[config.mk]
export PLATFORM = asap7
export DESIGN_NAME = imm_gen_pipe
export DESIGN_NICKNAME = d
export VERILOG_FILES = /design/src/rtl/imm_gen_pkg.sv /design/src/rtl/imm_gen_comb.sv /design/src/rtl/imm_gen_pipe.sv
export SDC_FILE = /design/constraint.sdc
export NUM_CORES = 1
export LEC_CHECK = 0
export ABC_CLOCK_PERIOD_IN_PS = 450
export BUFFER_PORTS_ARGS = -buffer_cell BUFx2_ASAP7_75t_R
export CAP_MARGIN = 20
export CORE_ASPECT_RATIO = 1.4
export CORE_MARGIN = 1
export CORE_UTILIZATION = 61
export CORNER = TC
export DETAILED_ROUTE_END_ITERATION = 8
export PLACE_DENSITY = 0.87
export RECOVER_POWER = 25
export SLEW_MARGIN = 20
export SYNTH_ARGS = -nofsm -noshare
export SYNTH_HDL_FRONTEND = slang
export SYNTH_SLANG_ARGS = --single-unit
[constraint.sdc]
# times in ps, capacitances in fF
create_clock -name clk -period 450 [get_ports clk]
set_input_delay 45 -clock clk [delete_from_list [all_inputs] [get_ports clk]]
set_output_delay 45 -clock clk [all_outputs]
set_load 5 [all_outputs]
[src/rtl/imm_gen_pkg.sv]
// Shared constants for the decode-stage immediate generator: format codes
// and the occupancy encodings of the output skid buffer.
package imm_gen_pkg;

  localparam logic [2:0] RTYPE  = 3'd0;
  localparam logic [2:0] ITYPE  = 3'd1;
  localparam logic [2:0] STYPE  = 3'd2;
  localparam logic [2:0] BTYPE  = 3'd3;
  localparam logic [2:0] UTYPE  = 3'd4;
  localparam logic [2:0] JTYPE  = 3'd5;
  localparam logic [2:0] LITYPE = 3'd6;
  localparam logic [2:0] JITYPE = 3'd7;

  localparam logic [1:0] ST_EMPTY = 2'd0;
  localparam logic [1:0] ST_ONE   = 2'd1;
  localparam logic [1:0] ST_FULL  = 2'd2;

endpackage

[src/rtl/imm_gen_comb.sv]
// Combinational immediate extractor: slices and sign-extends the immediate
// field of a 32-bit instruction according to its format code.
module imm_gen_comb
  import imm_gen_pkg::*;
#(
  parameter int XLEN       = 32,
  parameter int LEGACY_FMT = 0
) (
  input  logic [31:0]     instr,
  input  logic [2:0]      imm_type,
  output logic [XLEN-1:0] imm
);

  logic signed [11:0] i12;
  logic signed [11:0] s12;
  logic signed [12:0] b13;
  logic signed [20:0] j21;
  logic signed [31:0] u32;
  logic               unused_opcode;

  // The opcode field plays no part in immediate extraction.
  assign unused_opcode = ^instr[6:0];

  always_comb begin
    i12 = instr[31:20];
    s12 = {instr[31:25], instr[11:7]};
    b13 = {instr[31], instr[7], instr[30:25], instr[11:8], 1'b0};
    j21 = {instr[31], instr[19:12], instr[20], instr[30:21], 1'b0};
    u32 = {instr[31:12], 12'b0};
    imm = '0;
    case (imm_type)
      ITYPE, LITYPE, JITYPE: imm = XLEN'(i12);
      STYPE:                 imm = XLEN'(s12);
      BTYPE:                 imm = (LEGACY_FMT != 0) ? XLEN'(b13 >>> 1) : XLEN'(b13);
      JTYPE:                 imm = (LEGACY_FMT != 0) ? XLEN'(j21 >>> 1) : XLEN'(j21);
      UTYPE:                 imm = (LEGACY_FMT != 0) ? XLEN'(instr[31:12]) : XLEN'(u32);
      default:               imm = '0;
    endcase
  end

endmodule

[src/rtl/imm_gen_pipe.sv]
// Registered immediate generator with a 2-entry skid buffer, so the decode
// pipeline can stall on out_ready without dropping instructions.
module imm_gen_pipe
  import imm_gen_pkg::*;
#(
  parameter int XLEN       = 32,
  parameter int TAG_W      = 8,
  parameter int LEGACY_FMT = 0
) (
  input  logic             clk,
  input  logic             rst,
  input  logic             flush,
  input  logic             in_valid,
  output logic             in_ready,
  input  logic [31:0]      in_instr,
  input  logic [2:0]       in_type,
  input  logic [TAG_W-1:0] in_tag,
  output logic             out_valid,
  input  logic             out_ready,
  output logic [XLEN-1:0]  out_imm,
  output logic [2:0]       out_type,
  output logic [TAG_W-1:0] out_tag
);

  if (XLEN != 32 && XLEN != 64) begin : g_bad_xlen
    $error("imm_gen_pipe: XLEN must be 32 or 64");
  end

  logic [1:0]       state_p1;
  logic [1:0]       next_state;
  logic             acc;
  logic             drn;
  logic             load_main;
  logic             load_skid;
  logic             move_skid;
  logic [XLEN-1:0]  imm_p0;
  logic [XLEN-1:0]  skid_imm_p1;
  logic [2:0]       skid_type_p1;
  logic [TAG_W-1:0] skid_tag_p1;

  assign acc = in_valid && in_ready;
  assign drn = out_valid && out_ready;

  // Stage p0: immediate computed ahead of both storage registers.
  imm_gen_comb #(
    .XLEN       (XLEN),
    .LEGACY_FMT (LEGACY_FMT)
  ) u_comb (
    .instr    (in_instr),
    .imm_type (in_type),
    .imm      (imm_p0)
  );

  always_comb begin
    next_state = state_p1;
    load_main  = 1'b0;
    load_skid  = 1'b0;
    move_skid  = 1'b0;
    if (flush) begin
      next_state = ST_EMPTY;
    end else begin
      case (state_p1)
        ST_EMPTY: begin
          if (acc) begin
            next_state = ST_ONE;
            load_main  = 1'b1;
          end
        end
        ST_ONE: begin
          if (acc && !drn) begin
            next_state = ST_FULL;
            load_skid  = 1'b1;
          end else if (acc && drn) begin
            load_main = 1'b1;
          end else if (drn) begin
            next_state = ST_EMPTY;
          end
        end
        ST_FULL: begin
          if (drn) begin
            next_state = ST_ONE;
            move_skid  = 1'b1;
          end
        end
        default: next_state = ST_EMPTY;
      endcase
    end
  end

  // Stage p1: occupancy control and registered handshake outputs.
  always_ff @(posedge clk or posedge rst) begin
    if (rst) begin
      state_p1  <= ST_EMPTY;
      in_ready  <= 1'b0;
      out_valid <= 1'b0;
    end else begin
      state_p1  <= next_state;
      in_ready  <= (next_state != ST_FULL);
      out_valid <= (next_state != ST_EMPTY);
    end
  end

  always_ff @(posedge clk or posedge rst) begin
    if (rst) begin
      out_imm  <= '0;
      out_type <= '0;
      out_tag  <= '0;
    end else if (load_main) begin
      out_imm  <= imm_p0;
      out_type <= in_type;
      out_tag  <= in_tag;
    end else if (move_skid) begin
      out_imm  <= skid_imm_p1;
      out_type <= skid_type_p1;
      out_tag  <= skid_tag_p1;
    end
  end

  always_ff @(posedge clk or posedge rst) begin
    if (rst) begin
      skid_imm_p1  <= '0;
      skid_type_p1 <= '0;
      skid_tag_p1  <= '0;
    end else if (load_skid) begin
      skid_imm_p1  <= imm_p0;
      skid_type_p1 <= in_type;
      skid_tag_p1  <= in_tag;
    end
  end

endmodule
==> Word level (Yosys, flattened, before mapping) <==
Cells that the tools add are included.
{ "classes": {"div": 0, "n_addsub": 0, "n_mux": 25, "bitwise_logic": 0, "shifts": 0, "n_eq_ne": 10, "multipliers": 0, "reduce_logical": 9, "order_cmp": 0} }
{ "op_table": {"columns": ["cell", "n"], "rows": [
  ["32-bit one-hot mux with 5 select lines", 1],
  ["32-bit 2-to-1 mux", 2],
  ["8-bit 2-to-1 mux", 2],
  ["3-bit equality test (second input constant)", 4],
  ["2-bit 2-to-1 mux", 6],
  ["1-bit 2-to-1 mux", 10],
  ["3-bit by 2-bit equality test with 1-bit output (second input constant)", 2],
  ["3-bit 2-to-1 mux", 2],
  ["2-bit one-hot mux with 3 select lines", 1],
  ["1-bit logical AND", 4],
  ["2-bit nonzero test", 2],
  ["3-bit by 1-bit equality test with 1-bit output (second input constant)", 1],
  ["3-bit OR reduction", 1],
  ["2-bit by 1-bit equality test with 1-bit output (second input constant)", 1],
  ["2-bit equality test (second input constant)", 1],
  ["2-bit zero test", 1],
  ["2-bit != test (second input constant)", 1],
  ["1-bit one-hot mux with 2 select lines", 1],
  ["1-bit zero test", 1]
]} }
{ "word_totals": {"in_bits": 48, "ff_bits": 90, "memories": 0, "latchBits": 0, "rom_bits": 0, "out_inout_bits": 45, "mem_bits_rw": 0} }

==> Longest topological paths before layout <==
Gate-level depths: netlist of the first run.
{ "logic_depth": {"ltp_word": 7, "mapped_depth": 6} }

==> Cells and area by module <==
Synthesis of the first run repeated with hierarchy kept, for this count alone.
{ "hier_totals": {"cells_unflattened": 522, "hier_area_um2": 75.029} }
{ "modules_own_cells": {"columns": ["mod", "seq_area_each_um2", "area_each_um2", "n_inst", "cells_per_inst"], "rows": [
  ["imm_gen_pipe", 34.117, 68.541, 1, 461],
  ["imm_gen_comb", 0.000, 6.488, 1, 61]
]} }

==> Least setup slack after synthesis of the first run <==
OpenSTA, ideal clock, no wires.
{ "synth_path": {"path_kind": "reg2reg", "from": "register state_p1[0]", "to": "register out_imm[20]", "path_stages_with_launch": 7, "required_time_ps": 423.3, "slack_ps": 196.9, "t_arrival_ps": 226.4, "setup_time_ps": 26.7, "path_buffers": 2, "synth_period_minus_slack_ps": 253.1, "path_cell_list": "DFFASRHQNx1 > INVx1 > OR5x1 > BUFx3 > BUFx6f > AO221x1 > OAI21x1"} }
{ "synth_between": {"elab_chain_len": 4, "word_cells_on_any_way": 9} }
{ "synth_lines": {"columns": ["element", "line_no", "rtl"], "rows": [
  ["from (decl)", "imm_gen_pipe.sv:29", "logic [1:0] state_p1;"],
  ["from (signal assigned)", "imm_gen_pipe.sv:97", "state_p1 <= next_state;"],
  ["2-bit by 1-bit equality test with 1-bit output (tied with other cells)", "imm_gen_pipe.sv:62", "case (state_p1)"],
  ["1-bit one-hot mux with 2 select lines / 1-bit 2-to-1 mux (equally long branches)", "imm_gen_pipe.sv:62", null],
  ["1-bit 2-to-1 mux", "imm_gen_pipe.sv:59", "if (flush) begin"],
  ["32-bit 2-to-1 mux / 2-bit nonzero test (equally long branches)", null, null],
  ["to (signal assigned)", "imm_gen_pipe.sv:109", "out_imm <= imm_p0;"],
  ["to (signal assigned)", "imm_gen_pipe.sv:113", "out_imm <= skid_imm_p1;"],
  ["to (decl)", "imm_gen_pipe.sv:20", "output logic [XLEN-1:0] out_imm,"]
]} }
Several ways; a longest one is shown, not always the timed one.
A chain may end at the register's enable or synchronous reset.

==> Worst setup path in the final report of the first run <==
{ "layout_path": {"from": "register state_p1[0]", "to": "register skid_imm_p1[3]"} }
{ "layout_between": {"elab_chain_len": 3} }
{ "layout_lines": {"columns": ["element", "line_no", "rtl"], "rows": [
  ["2-bit by 1-bit equality test with 1-bit output", "imm_gen_pipe.sv:62", null],
  ["1-bit 2-to-1 mux", "imm_gen_pipe.sv:62", null],
  ["1-bit 2-to-1 mux", "imm_gen_pipe.sv:59", null],
  ["to (signal assigned)", "imm_gen_pipe.sv:125", "skid_imm_p1 <= imm_p0;"],
  ["to (decl)", "imm_gen_pipe.sv:37", "logic [XLEN-1:0] skid_imm_p1;"]
]} }
No other way between the ends.

==> results of run 1 <==
==> cell usage after synthesis (9+ instances only) <==
cell type     n
AND5x1       12
AO21x1       29
AO221x1      25
AO33x2       10
AOI21x1      26
BUFx2        20
BUFx3        15
DFFASRHQNx1  90
INVx1        66
NOR2x1       16
OA21x2       40
OAI21x1      25
OR3x1         9
==> state kept, by name, indices dropped and copies added (netlist names) <==
register / flops
skid_tag_p1: 8
in_ready: 1
skid_imm_p1: 32
out_imm: 32
skid_type_p1: 3
state_p1: 2
out_tag: 8
out_valid: 1
out_type: 3
==> report_power, final <==
group	switching, mW	internal (mW)
Combinational	0.189	0.137
Sequential	0.0485	0.341
Clock	0.0756	0.0550
==> through the flow <==
step / area [sq um] / hold WS, ps
floorplan: 71.9 / 53.2
global placement: 78.2 / 60.3
detailed placement: 78.2 / 60.4
CTS: 79.7 / 7.14
global route: 79.7 / 5.91
finish: 79.7 / 7.64
==> final cells by class <==
class / count / area share (%)
flip-flops and latches: 90 / 42.8
multi-input cells: 243 / 34.3
repair buffers: 93 / 8.73
tie cells: 90 / 4.94
inverters: 72 / 4.08
well taps: 90 / 3.29
clock buffers: 12 / 1.68
clock inverters: 2 / 0.201
==> cells by family after synthesis <==
family | count (synthesis) | synth area share, %
AO/OA/AOI/OAI | 174 | 30.5
buffers and inverters | 111 | 9.67
flip-flops | 90 | 50.2
other | 1 | 0.0643
AND/OR/NAND/NOR | 69 | 9.62
==> final timing paths <==
check | slack [ps] | end | cells after the start | startpoint
min in group asynchronous | 124 | skid_imm_p1[12] | 2 | rst
min reg2reg | 60 | skid_type_p1[0] | 1 | skid_type_p1[0]
min | 8 | out_imm[23] | 3 | in_instr[23]
max | 79 | skid_imm_p1[3] | 4 | state_p1[0]
max reg2reg | 79 | skid_imm_p1[3] | 4 | state_p1[0]
max in group asynchronous | 105 | out_imm[21] | 3 | rst
==> routing by layer <==
layer	GRT usage, %	share of wire [%]	vias to the layer above
M1	-	-	1810
M2	24.7	29	2739
M3	25.1	53	494
M5	4.10	3.9	0
M7	0	0	-
M6	0	0	0
M4	3.32	14	50
==> worst register-to-register path, delay by kind of cell (launching register included) <==
kind            cells  stage delay, ps
simple gates        2             157
buf+inv             1              34
flops               1             111
compound gates      1              51
==> qor.yml, run 1 <==
status:
  status: "finished with violations"
  violations: "capacitance limit, slew limit"
critical_path:
  cp-end-kind: "flip-flop"
  cp_top_family: "simple AND/OR/NAND/NOR gates"
  critPathRequiredTime_ps: 497
  cp.buffers_inverters: 1
  path_class: "reg -> reg"
  cpMaxStageDelayCell: "DFFASRHQNx1"
  cp_max_fo: 23
  cp-start-kind: "flip-flop"
  critPathMaxStageDelay_ps: 111
  worstPathArrival_ps: 417
  crit_chain: "INVx1 > AND4x1 > NAND2x1 > OA21x2"
cells_and_area:
  fin_nets: 647
  diodes: 0
  layout-drive-gt1-share_pct: 30.2
  fillCellCount: 533
  seq_area_sq_um: 34.1
  area_growth_pct: 17.1
  multiInputGateArea_sq_um: 27.3
  layout_common_cells: "90 x DFFASRHQNx1, 90 x TIEHIx1, 86 x BUFx2, 66 x INVx1, 40 x OA21x2"
  fin_cells: 692
  final_core_util_pct: 74.1
logic_synthesis:
  ys_types: 33
  postSynthAreaPerCell_sq_um: 0.153
  synth_area_sq_um: 68.0
  postSynthCellCount: 445
  synth.area.top_cells: "DFFASRHQNx1 50%, OA21x2 6.0%, AO221x1 5.4%"
  ys_seq_area_share_pct: 50.2
  synth_top_area_cell: "DFFASRHQNx1"
  synth-main-ff-cell: "DFFASRHQNx1"
  synth.top_cell.area_share_pct: 50.2
  async_flop_share_pct: 100
  ys_ff_latch: 90
  yosysWarnings: 1
power:
  ir_worst_vdd_mv: 2.65
  cellLeakagePower_nw: 48.4
  pwr_density_cell_mw_per_mm2: 10600
  finalPower_mw: 0.846
routing:
  drtIter0Drc: 205
  vias: 5093
  wl_m2_microns: 434
  wl_m3_microns: 787
  drc: 0
  ant_nets: 0
  drt-pass1-iter-count: 4
  avgViaCountPerCell: 7.36
  wirelength_microns: 1490
  wl_m4_microns: 212
  avgRoutedWirePerCell_microns: 2.16
global_routing:
  grt_first_pass_wirelength_microns: 2390
  overflow: 0
  grt_pass1_vias: 4828
  grt_max_degree: 70
  track_usage_pct: 11.7
floorplanning:
  ioPinCount: 93
  core_sq_um: 108
  die_w_microns: 10.9
  rows: 45
  start_util_pct: 63.2
  dieArea_sq_um: 158
  die_y_microns: 14.5
placement:
  dp_cells: 678
  globalplace.congestion: 0.554
  io_buffers: 85
  dpl.hpwl_microns: 1070
  pre_cts_ws_ps: 95.8
timing:
  rsz0062_at_grt: "no"
  setup-tns-final_ps: 0
  drv_slew: 70
  relSlewSlack_pct: -83.7
  final_hold_viol_count: 0
  layout_setup_ws_ps: 79.2
  min_period_over_period_pct: 82.4
  timing.final.crit_period_ps: 371
  fin_skew_ps: 4.76
  setup_viol: 0
  max_freq_mhz: 2700
  worstMarginPinSlew_ps: 588
clock_network:
  hold_buffers: 0
  cts.sinks: 90
  cts_buffer_depth: 2
  clk_latency_ps: 65
  cts_setup_buffers: 0
  ctsResizeCount: 0
  clk_pin_slew_worst_paths_ps: 25
  tritoncts: "done"
  cts_root_buf: "BUFx4"
  cts_made_buffers: 9
  htreeDepth: 3
hold_path:
  hp-class: "in -> reg"
run:
  maxCapViolCount: 1
No activity file was read; power rests on OpenSTA's default activity.
==> inputs of run 2 (changes only) <==
--- a/config.mk
+++ b/config.mk
@@ -5,15 +5,15 @@
 export SDC_FILE = /design/constraint.sdc
 export NUM_CORES = 1
 export LEC_CHECK = 0
-export ABC_CLOCK_PERIOD_IN_PS = 450
+export ABC_CLOCK_PERIOD_IN_PS = 310
 export BUFFER_PORTS_ARGS = -buffer_cell BUFx2_ASAP7_75t_R
 export CAP_MARGIN = 20
 export CORE_ASPECT_RATIO = 1.4
 export CORE_MARGIN = 1
-export CORE_UTILIZATION = 61
+export CORE_UTILIZATION = 51
 export CORNER = TC
 export DETAILED_ROUTE_END_ITERATION = 8
-export PLACE_DENSITY = 0.87
+export PLACE_DENSITY = 0.78
 export RECOVER_POWER = 25
 export SLEW_MARGIN = 20
 export SYNTH_ARGS = -nofsm -noshare
==> constraint.sdc (replaced) <==
# times in ps, capacitances in fF
create_clock -name clk -period 310 [get_ports clk]
set_input_delay 31 -clock clk [delete_from_list [all_inputs] [get_ports clk]]
set_output_delay 31 -clock clk [all_outputs]
set_load 5 [all_outputs]
==> run 2 against run 1 <==
  * The run ends with slew limit unresolved
  * Sequential cell count unchanged
  * Cell count up 5.2%
  * Critical endpoint is now out_imm[8]
  * Power is 49% higher
  * Global-route usage fell by 1.2 points
  * Clock power up 63%
  * Final area is 3.3% higher
==> qor.yml, run 2 (synthesized netlist as in run 1, its figures left out) <==
status:
  status: "finished with violations"
  violations: "slew limit"
placement:
  pre_cts_ws_ps: 27.0  # -68.8 ps
  place_area_sq_um: 79.7  # +1.9%
  dpl.hpwl_microns: 1130  # +5.1%
  dp_cells: 700  # +3.2%
  io_buffers: 85  # unchanged
  globalplace.congestion: 0.555  # about the same
cells_and_area:
  final_core_util_pct: 62.7  # -11 points
  final_design_area_no_fill_sq_um: 82.3  # +3.3%
  layout_common_cells: "100 x BUFx2, 90 x DFFASRHQNx1, 90 x TIEHIx1, 65 x INVx1, 40 x OA21x2"
  fin_nets: 672  # +3.9%
  diodes: 0  # unchanged
  fin_cells: 728  # +5.2%
  layout-drive-gt1-share_pct: 33.3  # +3.0 points
  area_growth_pct: 21.0
  largestRegisters: "out_imm (32), skid_imm_p1 (32)"
  final_common_cell: "BUFx2"
floorplanning:
  die_w_microns: 11.8  # +7.7%
  die_y_microns: 15.7  # +8.1%
  start_util_pct: 51.8  # -11 points
  ioPinCount: 93  # unchanged
  core_sq_um: 131  # +22%
  rows: 50  # +11%
  dieArea_sq_um: 184  # +16%
global_routing:
  grt.busiest_layer: "M3"
  use_m3_pct: 22.8  # -2.3 points
  overflow: 0  # unchanged
  grt_util_m2_pct: 22.6  # -2.2 points
  grt_pass1_vias: 4985  # +3.3%
  track_usage_pct: 10.5  # -1.2 points
  grt_max_degree: 91  # +30%
  grt_first_pass_wirelength_microns: 2480  # +3.8%
  globalRoutem4Util_pct: 2.84  # -0.48 points
routing:
  vias: 5285  # +3.8%
  ant_nets: 0  # unchanged
  wl_m3_microns: 853  # +8.4%
  drc: 0  # unchanged
  wl_m4_microns: 181  # -15%
  drtIter0Drc: 205  # unchanged
  wl_m2_microns: 489  # +13%
  drt-pass1-iter-count: 4  # unchanged
  wirelength_microns: 1570  # +5.0%
  avgRoutedWirePerCell_microns: 2.15  # -0.23%
  avgViaCountPerCell: 7.26  # -1.4%
clock_network:
  htreeDepth: 3  # unchanged
  cts_buffer_depth: 2  # unchanged
  cts_setup_buffers: 0  # unchanged
  cts_made_buffers: 9  # unchanged
  clk_latency_ps: 65  # about the same
  tritoncts: "done"
  hold_buffers: 12  # +12
  clk_pin_slew_worst_paths_ps: 26  # about the same
  ctsResizeCount: 0  # unchanged
  cts.sinks: 90  # unchanged
  cts_root_buf: "BUFx4"
critical_path:
  critPathRequiredTime_ps: 369  # -128 ps
  cp-end-kind: "flip-flop"
  cp_max_fo: 24  # +4.3%
  cp-start-kind: "flip-flop"
  path_class: "reg -> reg"
  worstPathArrival_ps: 350  # -67 ps
timing:
  drv_slew: 91  # +30%
  rsz0062_at_grt: "no"
  relSlewSlack_pct: -21.8  # +62 points
  max_freq_mhz: 3430  # +27%
  layout_setup_ws_ps: 18.9  # -60.4 ps
  setup_viol: 0  # unchanged
  fin_skew_ps: 4.91  # +0.158 ps
  worstMarginPinSlew_ps: 390  # -198 ps
  final_hold_viol_count: 0  # unchanged
  setup-tns-final_ps: 0  # unchanged
  min_period_over_period_pct: 93.9  # +12 points
  whs_ps: 5.48  # -2.16 ps
  timing.final.crit_period_ps: 291  # -79.6 ps
run:
  maxCapViolCount: 0  # -1
power:
  pwr_density_cell_mw_per_mm2: 15300  # +44%
  cellLeakagePower_nw: 51.8  # +7.0%
  ir_worst_vdd_mv: 4.98  # +88%
  finalPower_mw: 1.26  # +49%
hold_path:
  hp-class: "in -> reg"
-- run 2: changes by cell type in the layout (fill, tap and decap cells not counted), sizes merged --
cell / delta
INV: -1
BUF: +27
-- run 2: final cells by class --
type                            instances  area, sq um
Fill cell                             666         48.9
Sequential cell                        90         34.1
Multi-Input combinational cell        243         27.3
Timing Repair Buffer                  118         9.00
Tie cell                               90         3.94
Inverter                               72         3.28
Tap cell                              100         2.92
Clock buffer                           14         1.72
Clock inverter                          1       0.0729
-- run 2: critical path: stages (launching register included) --
cell         delay [ps]
DFFASRHQNx1          77
INVx3                17
AND4x1               59
AOI22x1              45
BUFx6f               39
AO222x2              44
-- run 2: worst paths after layout --
check	start	end	slack (ps)	cells after the start
min in group asynchronous	rst	skid_type_p1[1]	77	3
max in group asynchronous	rst	skid_imm_p1[29]	162	3
hold / removal	in_tag[0]	skid_tag_p1[0]	5	3
hold reg to reg	skid_type_p1[1]	skid_type_p1[1]	60	1
setup reg to reg	in_ready	out_imm[8]	19	5
setup / recovery	in_ready	out_imm[8]	19	5
-- run 2: metal layers --
metal / vias to the layer above / part of all wire, %
M4: 49 / 12
M1: 1861 / -
M7: - / 0
M6: 0 / 0
M2: 2925 / 31
M3: 450 / 54
M5: 0 / 2.7
-- run 2: power breakdown --
part           internal (mW)  switching [mW]  total (mW)
combinational          0.206           0.281       0.487
sequential             0.494          0.0665       0.561
clock                  0.102           0.111       0.213
total                  0.803           0.458        1.26
==> inputs of run 3 (changes only) <==
--- a/config.mk
+++ b/config.mk
@@ -5,7 +5,7 @@
 export SDC_FILE = /design/constraint.sdc
 export NUM_CORES = 1
 export LEC_CHECK = 0
-export ABC_CLOCK_PERIOD_IN_PS = 310
+export ABC_CLOCK_PERIOD_IN_PS = 250
 export BUFFER_PORTS_ARGS = -buffer_cell BUFx2_ASAP7_75t_R
 export CAP_MARGIN = 20
 export CORE_ASPECT_RATIO = 1.4
==> constraint.sdc (replaced) <==
# times in ps, capacitances in fF
create_clock -name clk -period 250 [get_ports clk]
set_input_delay 25 -clock clk [delete_from_list [all_inputs] [get_ports clk]]
set_output_delay 25 -clock clk [all_outputs]
set_load 5 [all_outputs]
==> run 3 against run 2 <==
  * The run still ends with slew limit unresolved
  * Via count increased by 1.4%
  * Sequential share of layout area down 1.9 points
  * Final area grew 4.7%
  * Routed wire length decreased by 0.19%
  * Clock power is 25% higher
  * Setup slack lost 19 ps
  * Maximum frequency increased by 16%
  * Highest routed layer unchanged
==> qor.yml, run 3 (synthesized netlist as in run 1, its figures left out) <==
hold_path:
  holdPathEnd: "out_type[1]"
  hp-class: "in -> reg"
  hold_start: "in_type[1]"
  hold_depth: 2  # -1
cells_and_area:
  final_common_cell: "BUFx2"
  area_growth_pct: 26.7
  largestRegisters: "out_imm (32), skid_imm_p1 (32)"
  final_design_area_no_fill_sq_um: 86.2  # +4.7%
  layout_common_cells: "117 x BUFx2, 90 x DFFASRHQNx1, 90 x TIEHIx1, 65 x INVx1, 40 x OA21x2"
  fin_nets: 710  # +5.7%
  fillCellCount: 650  # -2.4%
  fin_cells: 767  # +5.4%
  layout-drive-gt1-share_pct: 37.5  # +4.2 points
  diodes: 0  # unchanged
routing:
  vias: 5358  # +1.4%
  wl_m2_microns: 483  # -1.2%
  wirelength_microns: 1560  # -0.19%
  avgRoutedWirePerCell_microns: 2.04  # -5.3%
  wl_m4_microns: 190  # +5.0%
  ant_nets: 0  # unchanged
  drt-pass1-iter-count: 4  # unchanged
  drtIter0Drc: 173  # -16%
  wl_m3_microns: 841  # -1.4%
  drc: 0  # unchanged
  avgViaCountPerCell: 6.99  # -3.8%
clock_network:
  htreeDepth: 3  # unchanged
  cts_root_buf: "BUFx4"
  cts_made_buffers: 9  # unchanged
  cts_buffer_depth: 2  # unchanged
  clk_pin_slew_worst_paths_ps: 27  # about the same
  tritoncts: "done"
  cts.sinks: 90  # unchanged
  clk_latency_ps: 66  # about the same
status:
  violations: "slew limit"
  status: "finished with violations"
floorplanning:
  dieArea_sq_um: 184  # unchanged
  start_util_pct: 51.8  # unchanged
  ioPinCount: 93  # unchanged
  rows: 50  # unchanged
  die_w_microns: 11.8  # unchanged
  die_y_microns: 15.7  # unchanged
  core_sq_um: 131  # unchanged
global_routing:
  grt_pass1_vias: 5047  # +1.2%
  grt_first_pass_wirelength_microns: 2480  # about the same
  overflow: 0  # unchanged
  grt_max_degree: 38  # -58%
  track_usage_pct: 10.5  # about the same
critical_path:
  path_class: "reg -> reg"
  crit_chain: "BUFx3 > OR4x1 > BUFx6f > OAI21x1 > OA21x2"
  rrSetupSlack_ps: 0.04  # -19 ps
  worstPathArrival_ps: 299  # -51 ps
  cp_top_family: "flip-flops"
  cp-start-kind: "flip-flop"
  r2r-start: "state_p1[0]"
  cp.buffers_inverters: 2  # unchanged
  cpMaxStageDelayCell: "DFFASRHQNx1"
  cp-end-kind: "flip-flop"
  reg2reg_depth: 5  # unchanged
  critPathMaxStageDelay_ps: 77  # about the same
  cp_max_fo: 18  # -25%
  critPathRequiredTime_ps: 299  # -70 ps
  reg2reg_to: "skid_imm_p1[0]"
placement:
  dpl.hpwl_microns: 1160  # +2.8%
  io_buffers: 85  # unchanged
  globalplace.congestion: 0.589  # +6.3%
  dp_cells: 719  # +2.7%
  place_area_sq_um: 81.7  # +2.6%
timing:
  rsz0062_at_grt: "yes"
  max_freq_mhz: 4000  # +16%
  setup_viol: 0  # unchanged
  final_hold_viol_count: 0  # unchanged
  timing.final.crit_period_ps: 250  # -41.2 ps
  min_period_over_period_pct: 100  # +6.1 points
  worstMarginPinSlew_ps: 326  # -63.4 ps
  setup-tns-final_ps: 0  # unchanged
  relSlewSlack_pct: -2.00  # +20 points
  fin_skew_ps: 4.30  # -0.613 ps
  drv_slew: 38  # -58%
power:
  finalPower_mw: 1.59  # +26%
  pwr_density_cell_mw_per_mm2: 18400  # +20%
  ir_worst_vdd_mv: 5.65  # +13%
  cellLeakagePower_nw: 57.8  # +12%
run:
  maxCapViolCount: 0  # unchanged
## run 3: cell types whose count changed in the layout (fill, tap and decap cells not counted), sizes merged
cell	delta
INV	+3
BUF	+36
## run 3: cell type report
cell class              instances  area [sq um]  share of cell area [%]
repair buffers                156          12.7                    14.7
multi-input cells             243          27.4                    31.8
inverters                      72          3.27                    3.79
clock inverters                 4         0.408                   0.473
flip-flops and latches         90          34.1                    39.6
well taps                     100          2.92                    3.38
clock buffers                  12          1.44                    1.67
tie cells                      90          3.94                    4.57
## run 3: stage by stage
stage                     hold WS (ps)  worst slack [ps]  util, %
after CTS                        0.270              1.18     65.0
after global placement            52.8              4.25     62.3
final                             3.46            0.0419     65.7
after detailed placement          52.5             -3.91     62.3
after floorplan                   33.2             -3.08        -
after global routing             0.353             -5.93     65.7
## run 3: worst max-delay path by stage
stage	start	to	slack (ps)	cells after the start
2_1_floorplan	state_p1[0]	out_imm[20]	-3	6
3_5_place_dp	state_p1[0]	out_imm[21]	-4	5
4_1_cts	in_ready	out_type[1]	1	4
3_3_place_gp	state_p1[0]	out_imm[27]	4	5
5_1_grt	state_p1[0]	skid_imm_p1[14]	-6	5
6_report	state_p1[0]	skid_imm_p1[0]	0.04	5
## run 3: power breakdown
group	leakage, nW	internal, mW	switching, mW	total, mW
clock	2.30	0.115	0.153	0.267
sequential	15.8	0.612	0.0837	0.695
combinational	39.7	0.274	0.351	0.625
## run 3: timing repair
action	CTS	global route
resized for setup	0	11
hold buffers	23	8
setup buffers	1	0
endpoints found under the setup margin	9	65
pin swaps	0	4
hold endpoints to repair	79	11
## run 3: metal layers
| metal | track usage [%] | share of wire (%) | up-vias |
|---|---|---|---|
| M2 | 21.8 | 31 | 2936 |
| M3 | 23.0 | 54 | 430 |
| M1 | - | - | 1938 |
| M5 | 2.99 | 3.1 | 0 |
| M7 | 0 | 0 | - |
| M6 | 0 | 0 | 0 |
| M4 | 3.24 | 12 | 54 |
